$ cat src/rtl/sliding_window.sv
// sliding_window: serial sample stream -> WINDOW_SIZE-wide parallel windows
// emitted every STRIDE accepted samples, valid/ready on both sides.
// Optional build macro SLIDING_WINDOW_ZERO_PAD_EN enables causal zero padding:
// every sequence starts from an all-zero history, so the first sample of a
// sequence already completes a window [0,..,0,x0].

// One window tap: loads its neighbour (or zero on a new padded sequence).
module sliding_window_tap #(
    parameter int DATA_WIDTH = 12
) (
    input  logic                  clk,
    input  logic                  rst_n,
    input  logic                  shift,
    input  logic                  clr,
    input  logic [DATA_WIDTH-1:0] d,
    output logic [DATA_WIDTH-1:0] q
);
    // Tap register, advances only on an accepted sample
    always_ff @(posedge clk or negedge rst_n) begin
        if (!rst_n)     q <= '0;
        else if (shift) q <= clr ? '0 : d;
    end
endmodule

module sliding_window #(
    parameter int DATA_WIDTH  = 12,
    parameter int WINDOW_SIZE = 3,
    parameter int STRIDE      = 1
) (
    input  logic                                    clk,
    input  logic                                    rst_n,
    output logic                                    win_ready_in,
    input  logic                                    win_valid_in,
    input  logic [DATA_WIDTH-1:0]                   win_data_in,
    input  logic                                    win_last_in,
    input  logic                                    win_ready_out,
    output logic                                    win_valid_out,
    output logic [0:WINDOW_SIZE-1][DATA_WIDTH-1:0]  win_data_out
);
    localparam int FW = $clog2(WINDOW_SIZE + 1);
    localparam int SW = $clog2(STRIDE + 1);

`ifdef SLIDING_WINDOW_ZERO_PAD_EN
    localparam logic [FW-1:0] FILL_START = FW'(WINDOW_SIZE - 1);
`else
    localparam logic [FW-1:0] FILL_START = '0;
`endif

    logic [FW-1:0] fill_cnt;
    logic [SW-1:0] stride_cnt;
    logic          accept;
    logic          full_next;
    logic          emit;
    logic          seq_clr;

    assign win_ready_in = ~win_valid_out | win_ready_out;
    assign accept       = win_valid_in & win_ready_in;
    assign full_next    = (int'(fill_cnt) + 1) >= WINDOW_SIZE;
    assign emit         = accept & full_next & (stride_cnt == '0);

`ifdef SLIDING_WINDOW_ZERO_PAD_EN
    // The history clear after a last sample is deferred to the first sample
    // of the next sequence, so the window emitted by the last sample survives
    // until the consumer takes it.
    always_ff @(posedge clk or negedge rst_n) begin
        if (!rst_n)      seq_clr <= 1'b1;
        else if (accept) seq_clr <= win_last_in;
    end
`else
    assign seq_clr = 1'b0;
`endif

    // Shift register: [0] oldest, [WINDOW_SIZE-1] newest, drives output directly
    for (genvar i = 0; i < WINDOW_SIZE; i++) begin : g_tap
        if (i == WINDOW_SIZE - 1) begin : g_head
            sliding_window_tap #(.DATA_WIDTH(DATA_WIDTH)) u_tap (
                .clk   (clk),
                .rst_n (rst_n),
                .shift (accept),
                .clr   (1'b0),
                .d     (win_data_in),
                .q     (win_data_out[i])
            );
        end else begin : g_body
            sliding_window_tap #(.DATA_WIDTH(DATA_WIDTH)) u_tap (
                .clk   (clk),
                .rst_n (rst_n),
                .shift (accept),
                .clr   (seq_clr),
                .d     (win_data_out[i+1]),
                .q     (win_data_out[i])
            );
        end
    end

    // Fill count: saturating per-sequence sample count, restarts after last
    always_ff @(posedge clk or negedge rst_n) begin
        if (!rst_n) begin
            fill_cnt <= FILL_START;
        end else if (accept) begin
            if (win_last_in)
                fill_cnt <= FILL_START;
            else if (fill_cnt < FW'(WINDOW_SIZE))
                fill_cnt <= fill_cnt + FW'(1);
        end
    end

    // Stride phase: only advances once the window is full; 0 means emit
    always_ff @(posedge clk or negedge rst_n) begin
        if (!rst_n) begin
            stride_cnt <= '0;
        end else if (accept) begin
            if (win_last_in)
                stride_cnt <= '0;
            else if (full_next)
                stride_cnt <= (stride_cnt == SW'(STRIDE - 1)) ? '0 : stride_cnt + SW'(1);
        end
    end

    // Output valid: emit wins over a take in the same cycle (no bubble)
    always_ff @(posedge clk or negedge rst_n) begin
        if (!rst_n)             win_valid_out <= 1'b0;
        else if (emit)          win_valid_out <= 1'b1;
        else if (win_ready_out) win_valid_out <= 1'b0;
    end
endmodule
$ cat config.mk
export PLATFORM = ihp-sg13g2
export DESIGN_NAME = sliding_window
export DESIGN_NICKNAME = d
export VERILOG_FILES = /design/src/rtl/sliding_window.sv
export SDC_FILE = /design/constraint.sdc
export NUM_CORES = 1
export LEC_CHECK = 0
export BUFFER_PORTS_ARGS = -buffer_cell sg13g2_buf_2
export CAP_MARGIN = 15
export CELL_PAD_IN_SITES_DETAIL_PLACEMENT = 0
export CELL_PAD_IN_SITES_GLOBAL_PLACEMENT = 1
export CORE_UTILIZATION = 45
export DETAILED_ROUTE_END_ITERATION = 12
export HOLD_SLACK_MARGIN = 0.1
export MAX_ROUTING_LAYER = Metal4
export PLACE_DENSITY = 0.86
export SLEW_MARGIN = 30
export SYNTH_ARGS = -nofsm -noshare
export SYNTH_HDL_FRONTEND = slang
export SYNTH_SLANG_ARGS = --single-unit
$ cat constraint.sdc
create_clock -name clk -period 2.9 [get_ports clk]
set_clock_uncertainty 0.15 [all_clocks]
set_input_delay 0.58 -clock clk [delete_from_list [all_inputs] [get_ports clk]]
set_output_delay 0.58 -clock clk [all_outputs]
set_load 0.03 [all_outputs]
==> results by stage, run 1 <==
Yosys:
- Counting flops and latches in the post-synthesis netlist gives 39.
- For this run, the number of Yosys warnings is 1.
- After synthesis, the largest family of logic cells by area is multiplexers.
- The synthesized netlist devotes 1.026% of its cell area to compound gates.
- The per-instance average area after synthesis is 31.74 sq um.
- The mapped netlist covers 0.002825 sq mm.
- When the netlist entered floorplanning its net count stood at approximately 110.
- Summing the areas of all xor and xnor instances in the mapped netlist gives 0% of the synthesized area.
- After synthesis, flip-flops and latches occupy 67.63% of the total area.
- The share of cell area taken by muxes after synthesis is 23.76%.
- Summing the areas of all and, or, nand and nor instances in the mapped netlist gives 1.541% of the synthesized area.
- The number of unique standard cell types used by synthesis is 12.
- Synthesis produced a netlist whose cell count is slightly below 90.

Finish:
- In the final layout, the share of cells above drive strength 1 is 40.88%.
- The diode insertion count for antenna repair is 0.
- Leaving out fill and tap cells, the most frequent cells in the layout are 54 x sg13g2_buf_2, 39 x sg13g2_dfrbpq_1, 37 x sg13g2_mux2_1.
- The most frequent standard cell in the layout excluding fill and tap cells is sg13g2_buf_2.
- The area added between synthesis and finish is 19.08%.
- The net count of the finished layout is about 180.

Clocking:
- The total setup buffers inserted after CTS is 0.
- The maximum level of the CTS H-tree is 3.
- The number of buffers on the longest clock path is 2.
- The later pin in the worst-skew pair is clocked with a latency of between 0.2 and 0.25 ns.
- The CTS buffer count is 9.
- The quantity of hold-fixing buffers added after cts is 0.
- The tree is rooted in a sg13g2_buf_4.
- After clock tree synthesis, the clock-pin slew on the worst setup and hold paths is roughly 0.040 ns.
- The clock drives 39 sinks.
- The TritonCTS clock tree is built.
- The post-cts resize count is 0.

Drt:
- The number of search-and-repair iterations in the first detailed-routing pass is 4.
- The wire length per cell after detailed routing is 27.82 um.
- The count of nets left with antenna violations once routing finished came out at 0.
- The first-iteration detailed-routing DRC count is 30.
- For this block, the via count after detailed routing is 887.
- The post-route DRC violation count is 0.
- Dividing the detail-routed via count by the number of cells gives 5.579.
- The total detailed-routing wirelength is 4424 um.

Setup path:
- The critical path goes through buf_2, nand2b_2, buf_2.
- The kind of cell adding the most delay to the critical path is buffers and inverters.
- The largest individual stage delay along the critical path comes from the cell sg13g2_nand2b_2.
- The type of the worst setup path is primary input to primary output.
- Among the stages of the critical path, the cell type that occurs most often is sg13g2_buf_2.
- The number of buffer and inverter stages on the critical path is 2.
- Of all nets on the critical path, the largest fanout is 5.
- The worst setup path is captured at a primary output.
- STA classifies the critical path startpoint as a primary input.
- The maximum cell stage delay along the critical path is 0.13 ns.
- At the worst endpoint, the required time is 2.17 ns.
- The worst register-to-register path has a setup slack of 1.54 ns.
- For the worst setup path, the data arrival time is approximately 0.90 ns.

Global routing:
- The global-route usage over all layers is 6.920%.
- Global routing finished with a remaining overflow of 0.
- The first global-routing pass estimated around 6700 um of wire.
- The initial antenna violation count came to 0.
- The via count of the first global-routing pass is just over 1000.
- The maximum number of pins on one net before global-route repair is 9.

Floorplan:
- The total area inside the core boundary comes to 0.005951 sq mm.
- The standard-cell row count is 20.
- The overall die area is 0.01305 sq mm.
- The die outline width is around 110 um.
- The die height is 114.2 um.
- The count of pins on the block boundary is 55.
- The tap cell count is 0.
- Once the floorplan was initialized, standard cells occupied a little under half of the core.

Place:
- Routability-driven placement finished with a final weighted congestion of 0.6680.
- The HPWL after detailed placement is 3506 um.
- The count of input and output buffers is 54.

Worst hold path:
- The type of the tightest min-delay check is flop to flop.

Run:
- Max-cap violations in this run came to 0.

Timing:
- The max-fanout violation count is 0.
- The aggregate negative setup slack is 0 ns.
- The worst relative slew slack is 91.00%.
- Setup repair after global routing left no endpoint under its margin.
- The smallest clock period supported by the final layout is computed as approximately 1.6 ns.
- The number of hold violations in the final report is 0.
- The part of the cycle the worst path needs is between 50% and 60%.
- The max-slew violation count is 0.
- The highest attainable clock frequency is 0.6140 GHz.
- Setup violations remaining at the end of the flow were counted as 0.
- The transition at the pin with the smallest max-transition slack is 0.2257 ns.

Power:
- Overall power consumption after layout is estimated at 1.736 mW.
- The static power due to leakage is 186.1 nW.
- The power density over cell area is about 520 mW/mm^2.
- The peak supply drop is 0.003061 V.

Run status:
- The flow ran to the end, and the final reports show no timing, DRC or antenna violations.
-- per-stage QoR --
stage / hold WS (ns) / util, % / setup WS (ns) / std cells / area (sq um)
4_1_cts: 0.1680 / 56.52 / 1.253 / 159 / 3364
5_1_grt: 0.1829 / 56.52 / 1.194 / 159 / 3364
6_report: 0.1673 / 56.52 / 1.271 / 159 / 3364
3_5_place_dp: 0.1573 / 54.24 / 1.015 / 149 / 3228
2_1_floorplan: 0.1304 / - / 1.417 / 89 / 2825
3_3_place_gp: 0.1457 / 54.24 / 1.057 / 149 / 3228
-- path summary, 6_finish.rpt --
check                                              end  depth (start not counted)                        start
setup reg to reg           g_tap[2].g_head.u_tap.q[10]                          5                win_valid_out
min in group asynchronous  g_tap[2].g_head.u_tap.q[11]                          1                        rst_n
setup / recovery                          win_ready_in                          3                win_ready_out
max in group asynchronous   g_tap[0].g_body.u_tap.q[1]                          3                        rst_n
hold reg to reg            g_tap[0].g_body.u_tap.q[10]                          1  g_tap[0].g_body.u_tap.q[10]
hold / removal             g_tap[0].g_body.u_tap.q[10]                          1  g_tap[0].g_body.u_tap.q[10]
-- report_power, final --
group | switching, mW | internal (mW)
clock network | 0.109 | 0.114
logic | 0.265 | 0.204
registers | 0.0717 | 0.972
-- cells in the mapped netlist --
master           count  area, sq um
sg13g2_a22oi_1       1        10.85
sg13g2_o21ai_1       1        9.072
sg13g2_and2_1        1        9.072
sg13g2_buf_8         1        23.59
sg13g2_a21oi_1       1        9.072
sg13g2_nand2b_2      1        14.52
sg13g2_nand3_1       1        9.072
sg13g2_nand2_2       1        10.89
sg13g2_mux2_1       37        671.3
sg13g2_dfrbpq_1     39         1911
sg13g2_inv_1         2        10.89
sg13g2_buf_16        3        136.1
-- cell families after synthesis --
group	count (synthesis)
AOI/OAI and AO/OA	3
muxes	37
buffers and inverters	6
and+or+nand+nor	4
DFF	39
-- routing by layer --
| metal | part of all wire, % | GRT usage, % | wire, um | vias up |
|---|---|---|---|---|
| Metal1 | - | - | - | 482 |
| Metal2 | 46 | 11.29 | 2046 | 400 |
| Metal3 | 52 | 8.872 | 2313 | 5 |
| Metal4 | 1.4 | 0 | 64 | 0 |
| Metal5 | 0 | - | 0 | - |
-- state kept, by name (all words and copies together), names as in the netlist --
register	count
fill_cnt	2
g_tap.g_head.u_tap.q	12
win_valid_out	1
g_tap.g_body.u_tap.q	24
-- worst register-to-register path: cells and delay by family, from the launching register on --
family	cells	stage delay, ns
flops	1	0.18
mux	1	0.21
buf+inv	2	0.46
simple gates	2	0.25
-- area by class of cell --
class,count,area (sq um)
multi-input cells,44,743.9
flip-flops and latches,39,1911
repair buffers,64,562.5
fillers,300,2587
clock inverters,1,5.443
clock buffers,9,130.6
inverters,2,10.89
Note: power is estimated with default switching activity, not from simulation.
==> run 2, diff against run 1 <==
--- a/config.mk
+++ b/config.mk
@@ -9,11 +9,11 @@
 export CAP_MARGIN = 15
 export CELL_PAD_IN_SITES_DETAIL_PLACEMENT = 0
 export CELL_PAD_IN_SITES_GLOBAL_PLACEMENT = 1
-export CORE_UTILIZATION = 45
+export CORE_UTILIZATION = 42
 export DETAILED_ROUTE_END_ITERATION = 12
 export HOLD_SLACK_MARGIN = 0.1
 export MAX_ROUTING_LAYER = Metal4
-export PLACE_DENSITY = 0.86
+export PLACE_DENSITY = 0.81
 export SLEW_MARGIN = 30
 export SYNTH_ARGS = -nofsm -noshare
 export SYNTH_HDL_FRONTEND = slang
==> constraint.sdc (replaced) <==
create_clock -name clk -period 1.6 [get_ports clk]
set_clock_uncertainty 0.15 [all_clocks]
set_input_delay 0.32 -clock clk [delete_from_list [all_inputs] [get_ports clk]]
set_output_delay 0.32 -clock clk [all_outputs]
set_load 0.03 [all_outputs]
==> results by stage, run 2 (synthesized netlist as in run 1, its figures left out) <==
Timing:
- The tightest hold margin is 0.1376 ns (was 0.1673 ns).
- The number of hold violations in the final report came to 0 (unchanged).
- The part of the cycle the worst path needs is 70.96%.
- The clock period minus final worst setup slack is 1.135 ns.
- Timing would allow up to 0.8807 GHz.
- The max-slew violation count is 0 (unchanged).
- The transition at the pin with the smallest max-transition slack is 0.2227 ns (was 0.2257 ns).
- The max-fanout violation count was 0 (unchanged).
- The aggregate negative setup slack is 0 ns (unchanged).
- Unrepaired setup endpoints after global routing: false (unchanged).
- The final count of negative-setup-slack endpoints was 0 (unchanged).
- The worst relative slew slack was 91.12% (was 91.00%).

Floorplan:
- The overall die area was 0.01369 sq mm (was 0.01305 sq mm).
- The area of the placeable core is 0.006477 sq mm (was 0.005951 sq mm).
- The tap cell count is 0 (unchanged).
- The starting density of the core is 43.61% (was 47.47%).
- The die height is 117.0 um (was 114.2 um).
- The standard-cell row count is 21 (was 20).
- The die outline width is 117.0 um (was 114.2 um).
- The count of pins on the block boundary is 55 (unchanged).

Global routing:
- The maximum number of pins on one net before global-route repair is 9 (unchanged).
- The global-route usage over all layers was 6.886% (was 6.920%).
- The wire length of the first global-routing pass is 7142 um (was 6717 um).
- The sum of overflow across all layers after global routing is 0 (unchanged).
- The via count of the first global-routing pass is 1065 (was 1036).
- The initial antenna violation count is 0 (unchanged).

Place:
- The HPWL reported at the end of detailed placement is 3708 um (was 3506 um).
- The area after detailed placement is 0.003248 sq mm (was 0.003228 sq mm).
- The weighted congestion at the end of routability-driven global placement was 0.6679 (was 0.6680).
- The count of input and output buffers is 54 (unchanged).

Setup path:
- The arrival time of the worst setup path is 1.09 ns (was 0.90 ns).
- The slowest cell on the critical path is sg13g2_buf_1 (was sg13g2_nand2b_2).
- The end of the worst register-to-register path is g_tap[2].g_head.u_tap.q[2] (was g_tap[2].g_head.u_tap.q[10]).
- The worst-path maximum fanout is 8 (was 5).
- The timing endpoint of the critical path is g_tap[2].g_head.u_tap.q[2] (was win_ready_in).
- The nature of the critical path startpoint is a primary input (unchanged).
- The start point of the critical path is win_ready_out (unchanged).
- The type of the worst setup path is primary input to flop (was primary input to primary output).
- Crit-path cells: buf_2, nand2b_2, and2_1, buf_1, mux2_1 (was buf_2, nand2b_2, buf_2).
- The number of cells on the worst reg-to-reg path is 4 (was 5).
- The reg-to-reg startpoint is win_valid_out (unchanged).
- The reg-to-reg setup timing slack is 0.47 ns (was 1.54 ns).
- The kind of end point of the critical path is a flop (was primary output).
- The data required time of the worst path is 1.55 ns (was 2.17 ns).
- The maximum cell stage delay along the critical path was 0.24 ns (was 0.13 ns).

Clocking:
- The CTS buffer count was 9 (unchanged).
- The maximum level of the CTS H-tree was 3 (unchanged).
- The clock latency at the later pin of the worst-skew pair is 0.22 ns (about the same).
- The total clock sinks is 39 (unchanged).
- The number of buffers on the longest clock path is 2 (unchanged).
- The total setup buffers inserted after CTS is 0 (unchanged).
- The TritonCTS clock tree is built (unchanged).
- The clock transition at the registers of the reported paths was 0.04 ns (about the same).
- The master cell of the clock root buffer is sg13g2_buf_4 (unchanged).

Drt:
- The first-iteration detailed-routing DRC count is 39 (was 30).
- The wire length per cell after detailed routing was 29.03 um (was 27.82 um).
- The post-route DRC violation count is 0 (unchanged).
- The total detailed-routing wirelength was 4645 um (was 4424 um).
- The average vias per placed instance is 5.613 (was 5.579).
- The antenna violation net count after detailed routing is 0 (unchanged).
- The number of search-and-repair iterations in the first detailed-routing pass is 4 (unchanged).
- The count of vias placed by the detailed router was 898 (was 887).

Power:
- The switching share of power is 26.12% (was 25.67%).
- The reported net switching power is 0.8293 mW (was 0.4458 mW).
- The proportion of power drawn by flip-flops and latches came to 59.8% (was 60.1%).
- The static power due to leakage is 212.2 nW (was 186.1 nW).
- The power density over cell area is 933.9 mW/mm^2 (was 516.2 mW/mm^2).
- The proportion of power drawn by the clock network came to 13.0% (was 12.9%).
- The internal power came to 2.346 mW (was 1.290 mW).
- The combinational share of power is 27.2% (was 27.0%).
- The peak supply drop is 0.004262 V (was 0.003061 V).
- The total chip power is 3.175 mW (was 1.736 mW).

Finish:
- The layout cell share with drive strength beyond 1 came to 42.50% (was 40.88%).
- Leading cell types in the layout, fill and taps excluded: 56 x sg13g2_buf_2, 39 x sg13g2_dfrbpq_1, 37 x sg13g2_mux2_1 (was 54 x sg13g2_buf_2, 39 x sg13g2_dfrbpq_1, 37 x sg13g2_mux2_1).
- The area added between synthesis and finish is 20.36% (was 19.08%).
- The flip-flop count of the largest register after layout is 24 (unchanged).
- The register with the highest flop count is g_tap.g_body.u_tap.q (unchanged).
- Top Registers: g_tap.g_body.u_tap.q (24), g_tap.g_head.u_tap.q (12), fill_cnt (2) (unchanged).
- The most frequent standard cell in the layout excluding fill and tap cells was sg13g2_buf_2 (unchanged).
- The utilization after layout is 52.49% (was 56.52%).
- The net count of the finished layout is 178 (was 177).
- The diode insertion count for antenna repair is 0 (unchanged).
- The final design area excluding fillers is 0.003400 sq mm (was 0.003364 sq mm).
- The number of fillers in the final layout came to 361 (was 300).

Run:
- The number of max-cap violations is 0 (unchanged).

Worst hold path:
- The type of the tightest min-delay check was primary input to flop (was flop to flop).

Run status:
- Result of the run: finished, final reports clean (unchanged).
==> run 2: per-layer routing <==
metal | wire length [um] | global-route usage (%)
Metal5 | 0 | -
Metal4 | 31 | 0
Metal3 | 2276 | 8.549
Metal2 | 2337 | 11.54
==> run 2: worst min-delay path by stage <==
stage	from	endpoint	cells past startpoint
floorplan	fill_cnt[1]	fill_cnt[1]	2
global route	win_data_in[0]	g_tap[2].g_head.u_tap.q[0]	2
global placement	fill_cnt[1]	fill_cnt[1]	2
finish	win_data_in[0]	g_tap[2].g_head.u_tap.q[0]	2
detailed placement	fill_cnt[1]	fill_cnt[1]	2
CTS	win_data_in[3]	g_tap[2].g_head.u_tap.q[3]	2
==> run 2: cell type report <==
cell class / count / area [sq um] / share of cell area (%)
clock inverter: 1 / 5.443 / 0.1601
clock buffer: 9 / 130.6 / 3.842
sequential: 39 / 1911 / 56.19
inverter: 2 / 10.89 / 0.3202
timing repair buffer: 65 / 598.8 / 17.61
multi-input combinational: 44 / 743.9 / 21.88
==> run 2: repair_timing <==
action	in CTS	in global routing
gates resized for setup	0	0
hold buffers	1	0
setup endpoints to repair	0	0
hold endpoints to repair	1	0
==> run 2: worst max-delay path, delay by kind of cell <==
family                 cells  cell delay (ns)
buffers and inverters      2             0.29
multiplexers               1             0.22
AND/OR/NAND/NOR            2             0.26
==> run 2: power by group through the flow <==
stage,logic (mW),clock network [mW],registers (mW)
3_5_place_dp,0.878,0,1.92
4_1_cts,0.881,0.429,1.90
2_1_floorplan,0.289,0,2.18
3_3_place_gp,0.866,0,1.90
5_1_grt,0.921,0.464,1.93
6_report,0.864,0.413,1.90
==> run 2: through the flow <==
step                      cells  worst slack (ns)
after floorplan              89            0.4124
after CTS                   160            0.4546
after detailed placement    149            0.2290
after global routing        160            0.3897
final                       160            0.4646
after global placement      149            0.2503
==> run 3, diff against run 2 <==
==> constraint.sdc (replaced) <==
create_clock -name clk -period 1.1 [get_ports clk]
set_clock_uncertainty 0.15 [all_clocks]
set_input_delay 0.22 -clock clk [delete_from_list [all_inputs] [get_ports clk]]
set_output_delay 0.22 -clock clk [all_outputs]
set_load 0.03 [all_outputs]
==> results by stage, run 3 (synthesized netlist as in run 1, its figures left out) <==
Drt:
- The post-route DRC violation count is 0 (unchanged).
- The total detailed-routing wirelength is 4953 um (was 4645 um).
- The count of vias placed by the detailed router is 956 (was 898).
- The average vias per placed instance was 5.196 (was 5.613).
- The wire length per cell after detailed routing is 26.92 um (was 29.03 um).
- The antenna violation net count after detailed routing came to 0 (unchanged).
- The first-iteration detailed-routing DRC count was 45 (was 39).
- The number of search-and-repair iterations in the first detailed-routing pass is 3 (was 4).

Clocking:
- The clock latency at the later pin of the worst-skew pair is 0.23 ns (was 0.22 ns).
- The maximum level of the CTS H-tree was 3 (unchanged).
- The master cell of the clock root buffer is sg13g2_buf_4 (unchanged).
- The CTS buffer count was 9 (unchanged).
- The TritonCTS clock tree was built (unchanged).
- The number of buffers on the longest clock path was 2 (unchanged).
- The clock transition at the registers of the reported paths is 0.04 ns (about the same).
- The total setup buffers inserted after CTS was 0 (unchanged).
- The total clock sinks came to 39 (unchanged).

Finish:
- The final design area excluding fillers is 0.003796 sq mm (was 0.003400 sq mm).
- The area added between synthesis and finish is 34.36% (was 20.36%).
- The number of fillers in the final layout is 326 (was 361).
- The area occupied by multi-input gates is 743.9 sq um (unchanged).
- Leading cell types in the layout, fill and taps excluded: 55 x sg13g2_buf_2, 38 x sg13g2_dfrbpq_1, 37 x sg13g2_mux2_1 (was 56 x sg13g2_buf_2, 39 x sg13g2_dfrbpq_1, 37 x sg13g2_mux2_1).
- The net count of the finished layout is 196 (was 178).
- The flip-flop count of the largest register after layout is 24 (unchanged).
- The flip-flop and latch area is 0.001912 sq mm (was 0.001911 sq mm).
- The register with the highest flop count was g_tap.g_body.u_tap.q (unchanged).
- The diode insertion count for antenna repair was 0 (unchanged).
- Top Registers: g_tap.g_body.u_tap.q (24), g_tap.g_head.u_tap.q (12), fill_cnt (2) (unchanged).
- The layout cell share with drive strength beyond 1 was 39.67% (was 42.50%).
- The most frequent standard cell in the layout excluding fill and tap cells is sg13g2_buf_2 (unchanged).
- The filler-free cell count of the finished design came to 184 (was 160).

Setup path:
- The data required time of the worst path is 1.06 ns (was 1.55 ns).
- The end of the worst register-to-register path is g_tap[1].g_body.u_tap.q[10] (was g_tap[2].g_head.u_tap.q[2]).
- The worst-path maximum fanout is 8 (unchanged).
- The type of the worst setup path is flop to flop (was primary input to flop).
- The reg-to-reg startpoint is win_valid_out (unchanged).
- The kind of end point of the critical path was a flop (unchanged).
- The nature of the critical path startpoint is a flop (was primary input).
- The number of cells on the worst reg-to-reg path was 5 (was 4).
- The arrival time of the worst setup path is 0.97 ns (was 1.09 ns).
- The reg-to-reg setup timing slack came to 0.09 ns (was 0.47 ns).

Worst hold path:
- The worst hold path depth came to 2 (unchanged).
- The type of the tightest min-delay check is flop to flop (was primary input to flop).
- The end point of the most critical hold path is fill_cnt[1] (was g_tap[2].g_head.u_tap.q[0]).
- The launch point of the worst hold path is fill_cnt[1] (was win_data_in[0]).

Timing:
- The part of the cycle the worst path needs is 91.95%.
- The final count of negative-setup-slack endpoints is 0 (unchanged).
- The max-slew violation count is 0 (unchanged).
- The clock period minus final worst setup slack is 1.011 ns.
- The worst relative slew slack is 93.38% (was 91.12%).
- The aggregate negative setup slack was 0 ns (unchanged).
- The highest attainable clock frequency is 0.9887 GHz.
- The number of hold violations in the final report came to 0 (unchanged).
- Unrepaired setup endpoints after global routing: false (unchanged).
- The max-fanout violation count is 0 (unchanged).
- The transition at the pin with the smallest max-transition slack is 0.1660 ns (was 0.2227 ns).

Floorplan:
- The overall die area is 0.01369 sq mm (unchanged).
- The count of pins on the block boundary is 55 (unchanged).
- The standard-cell row count is 21 (unchanged).
- The die height is 117.0 um (unchanged).
- The die outline width was 117.0 um (unchanged).
- The tap cell count was 0 (unchanged).
- The starting density of the core was 43.61% (unchanged).
- The area of the placeable core came to 0.006477 sq mm (unchanged).

Power:
- The total chip power was 4.799 mW (was 3.175 mW).
- The static power due to leakage came to 198.4 nW (was 212.2 nW).
- The power density over cell area was 1264 mW/mm^2 (was 933.9 mW/mm^2).
- The peak supply drop is 0.01354 V (was 0.004262 V).

Place:
- The count of input and output buffers is 54 (unchanged).
- The area after detailed placement came to 0.003373 sq mm (was 0.003248 sq mm).
- The cell total after placement is 154 (was 149).
- The HPWL reported at the end of detailed placement was 3726 um (was 3708 um).
- The weighted congestion at the end of routability-driven global placement is 0.6769 (was 0.6679).

Global routing:
- The sum of overflow across all layers after global routing came to 0 (unchanged).
- The global-route usage over all layers is 7.354% (was 6.886%).
- The via count of the first global-routing pass is 1114 (was 1065).
- The wire length of the first global-routing pass is 7617 um (was 7142 um).
- The initial antenna violation count is 0 (unchanged).
- The maximum number of pins on one net before global-route repair is 9 (unchanged).

Run:
- The number of max-cap violations came to 0 (unchanged).

Run status:
- Result of the run: finished, final reports clean (unchanged).
## run 3: changes by cell type in the layout (fill, tap and decap cells not counted), sizes merged
cell / change
dlygate4sd3: +14
buf: +10
## run 3: cell type report
| cell class | instances | share of cell area (%) |
|---|---|---|
| flip-flops and latches | 39 | 50.38 |
| repair buffers | 83 | 25.00 |
| multi-input cells | 44 | 19.60 |
| clock buffers | 15 | 4.589 |
| inverters | 2 | 0.2868 |
| clock inverters | 1 | 0.1434 |
## run 3: repair_timing
action / 4_1_cts / 5_1_grt
resized for setup: 0 / 1
hold buffers: 14 / 1
hold endpoints to repair: 15 / 1
setup endpoints to repair: 0 / 1
## run 3: critical path: stages, from the launching register on
cell and delay [ns]:
sg13g2_dfrbpq_2 0.19, sg13g2_nand2b_2 0.05, sg13g2_and2_1 0.15, sg13g2_buf_8 0.11
sg13g2_buf_8 0.09, sg13g2_mux2_1 0.15
## run 3: worst max-delay path by stage
stage                  startpoint                          end  slack (ns)
finish              win_valid_out  g_tap[1].g_body.u_tap.q[10]        0.09
global route        win_valid_out   g_tap[1].g_body.u_tap.q[9]        0.04
CTS                 win_valid_out                 win_ready_in        0.03
detailed placement  win_ready_out   g_tap[1].g_body.u_tap.q[2]       -0.01
global placement    win_ready_out  g_tap[0].g_body.u_tap.q[10]       0.003
floorplan           win_ready_out   g_tap[0].g_body.u_tap.q[4]        0.02
## run 3: routing by layer
layer	vias to the layer above	GRT usage (%)	routed length, um
Metal1	531	-	-
Metal2	421	12.83	2579
Metal3	4	8.756	2351
Metal4	0	0	21
Metal5	-	-	0
## run 3: metrics by stage
step / setup WS (ns) / util [%] / hold slack (ns)
floorplan: 0.01644 / - / 0.1304
global placement: 0.002967 / 52.07 / 0.1521
detailed placement: -0.01489 / 52.07 / 0.1519
CTS: 0.02948 / 58.38 / 0.1584
global route: 0.03798 / 58.60 / 0.1653
finish: 0.08859 / 58.60 / 0.1636
## run 3: power by group
part | switching, mW | internal [mW]
registers | 0.203 | 2.56
clock network | 0.327 | 0.363
logic | 0.715 | 0.626
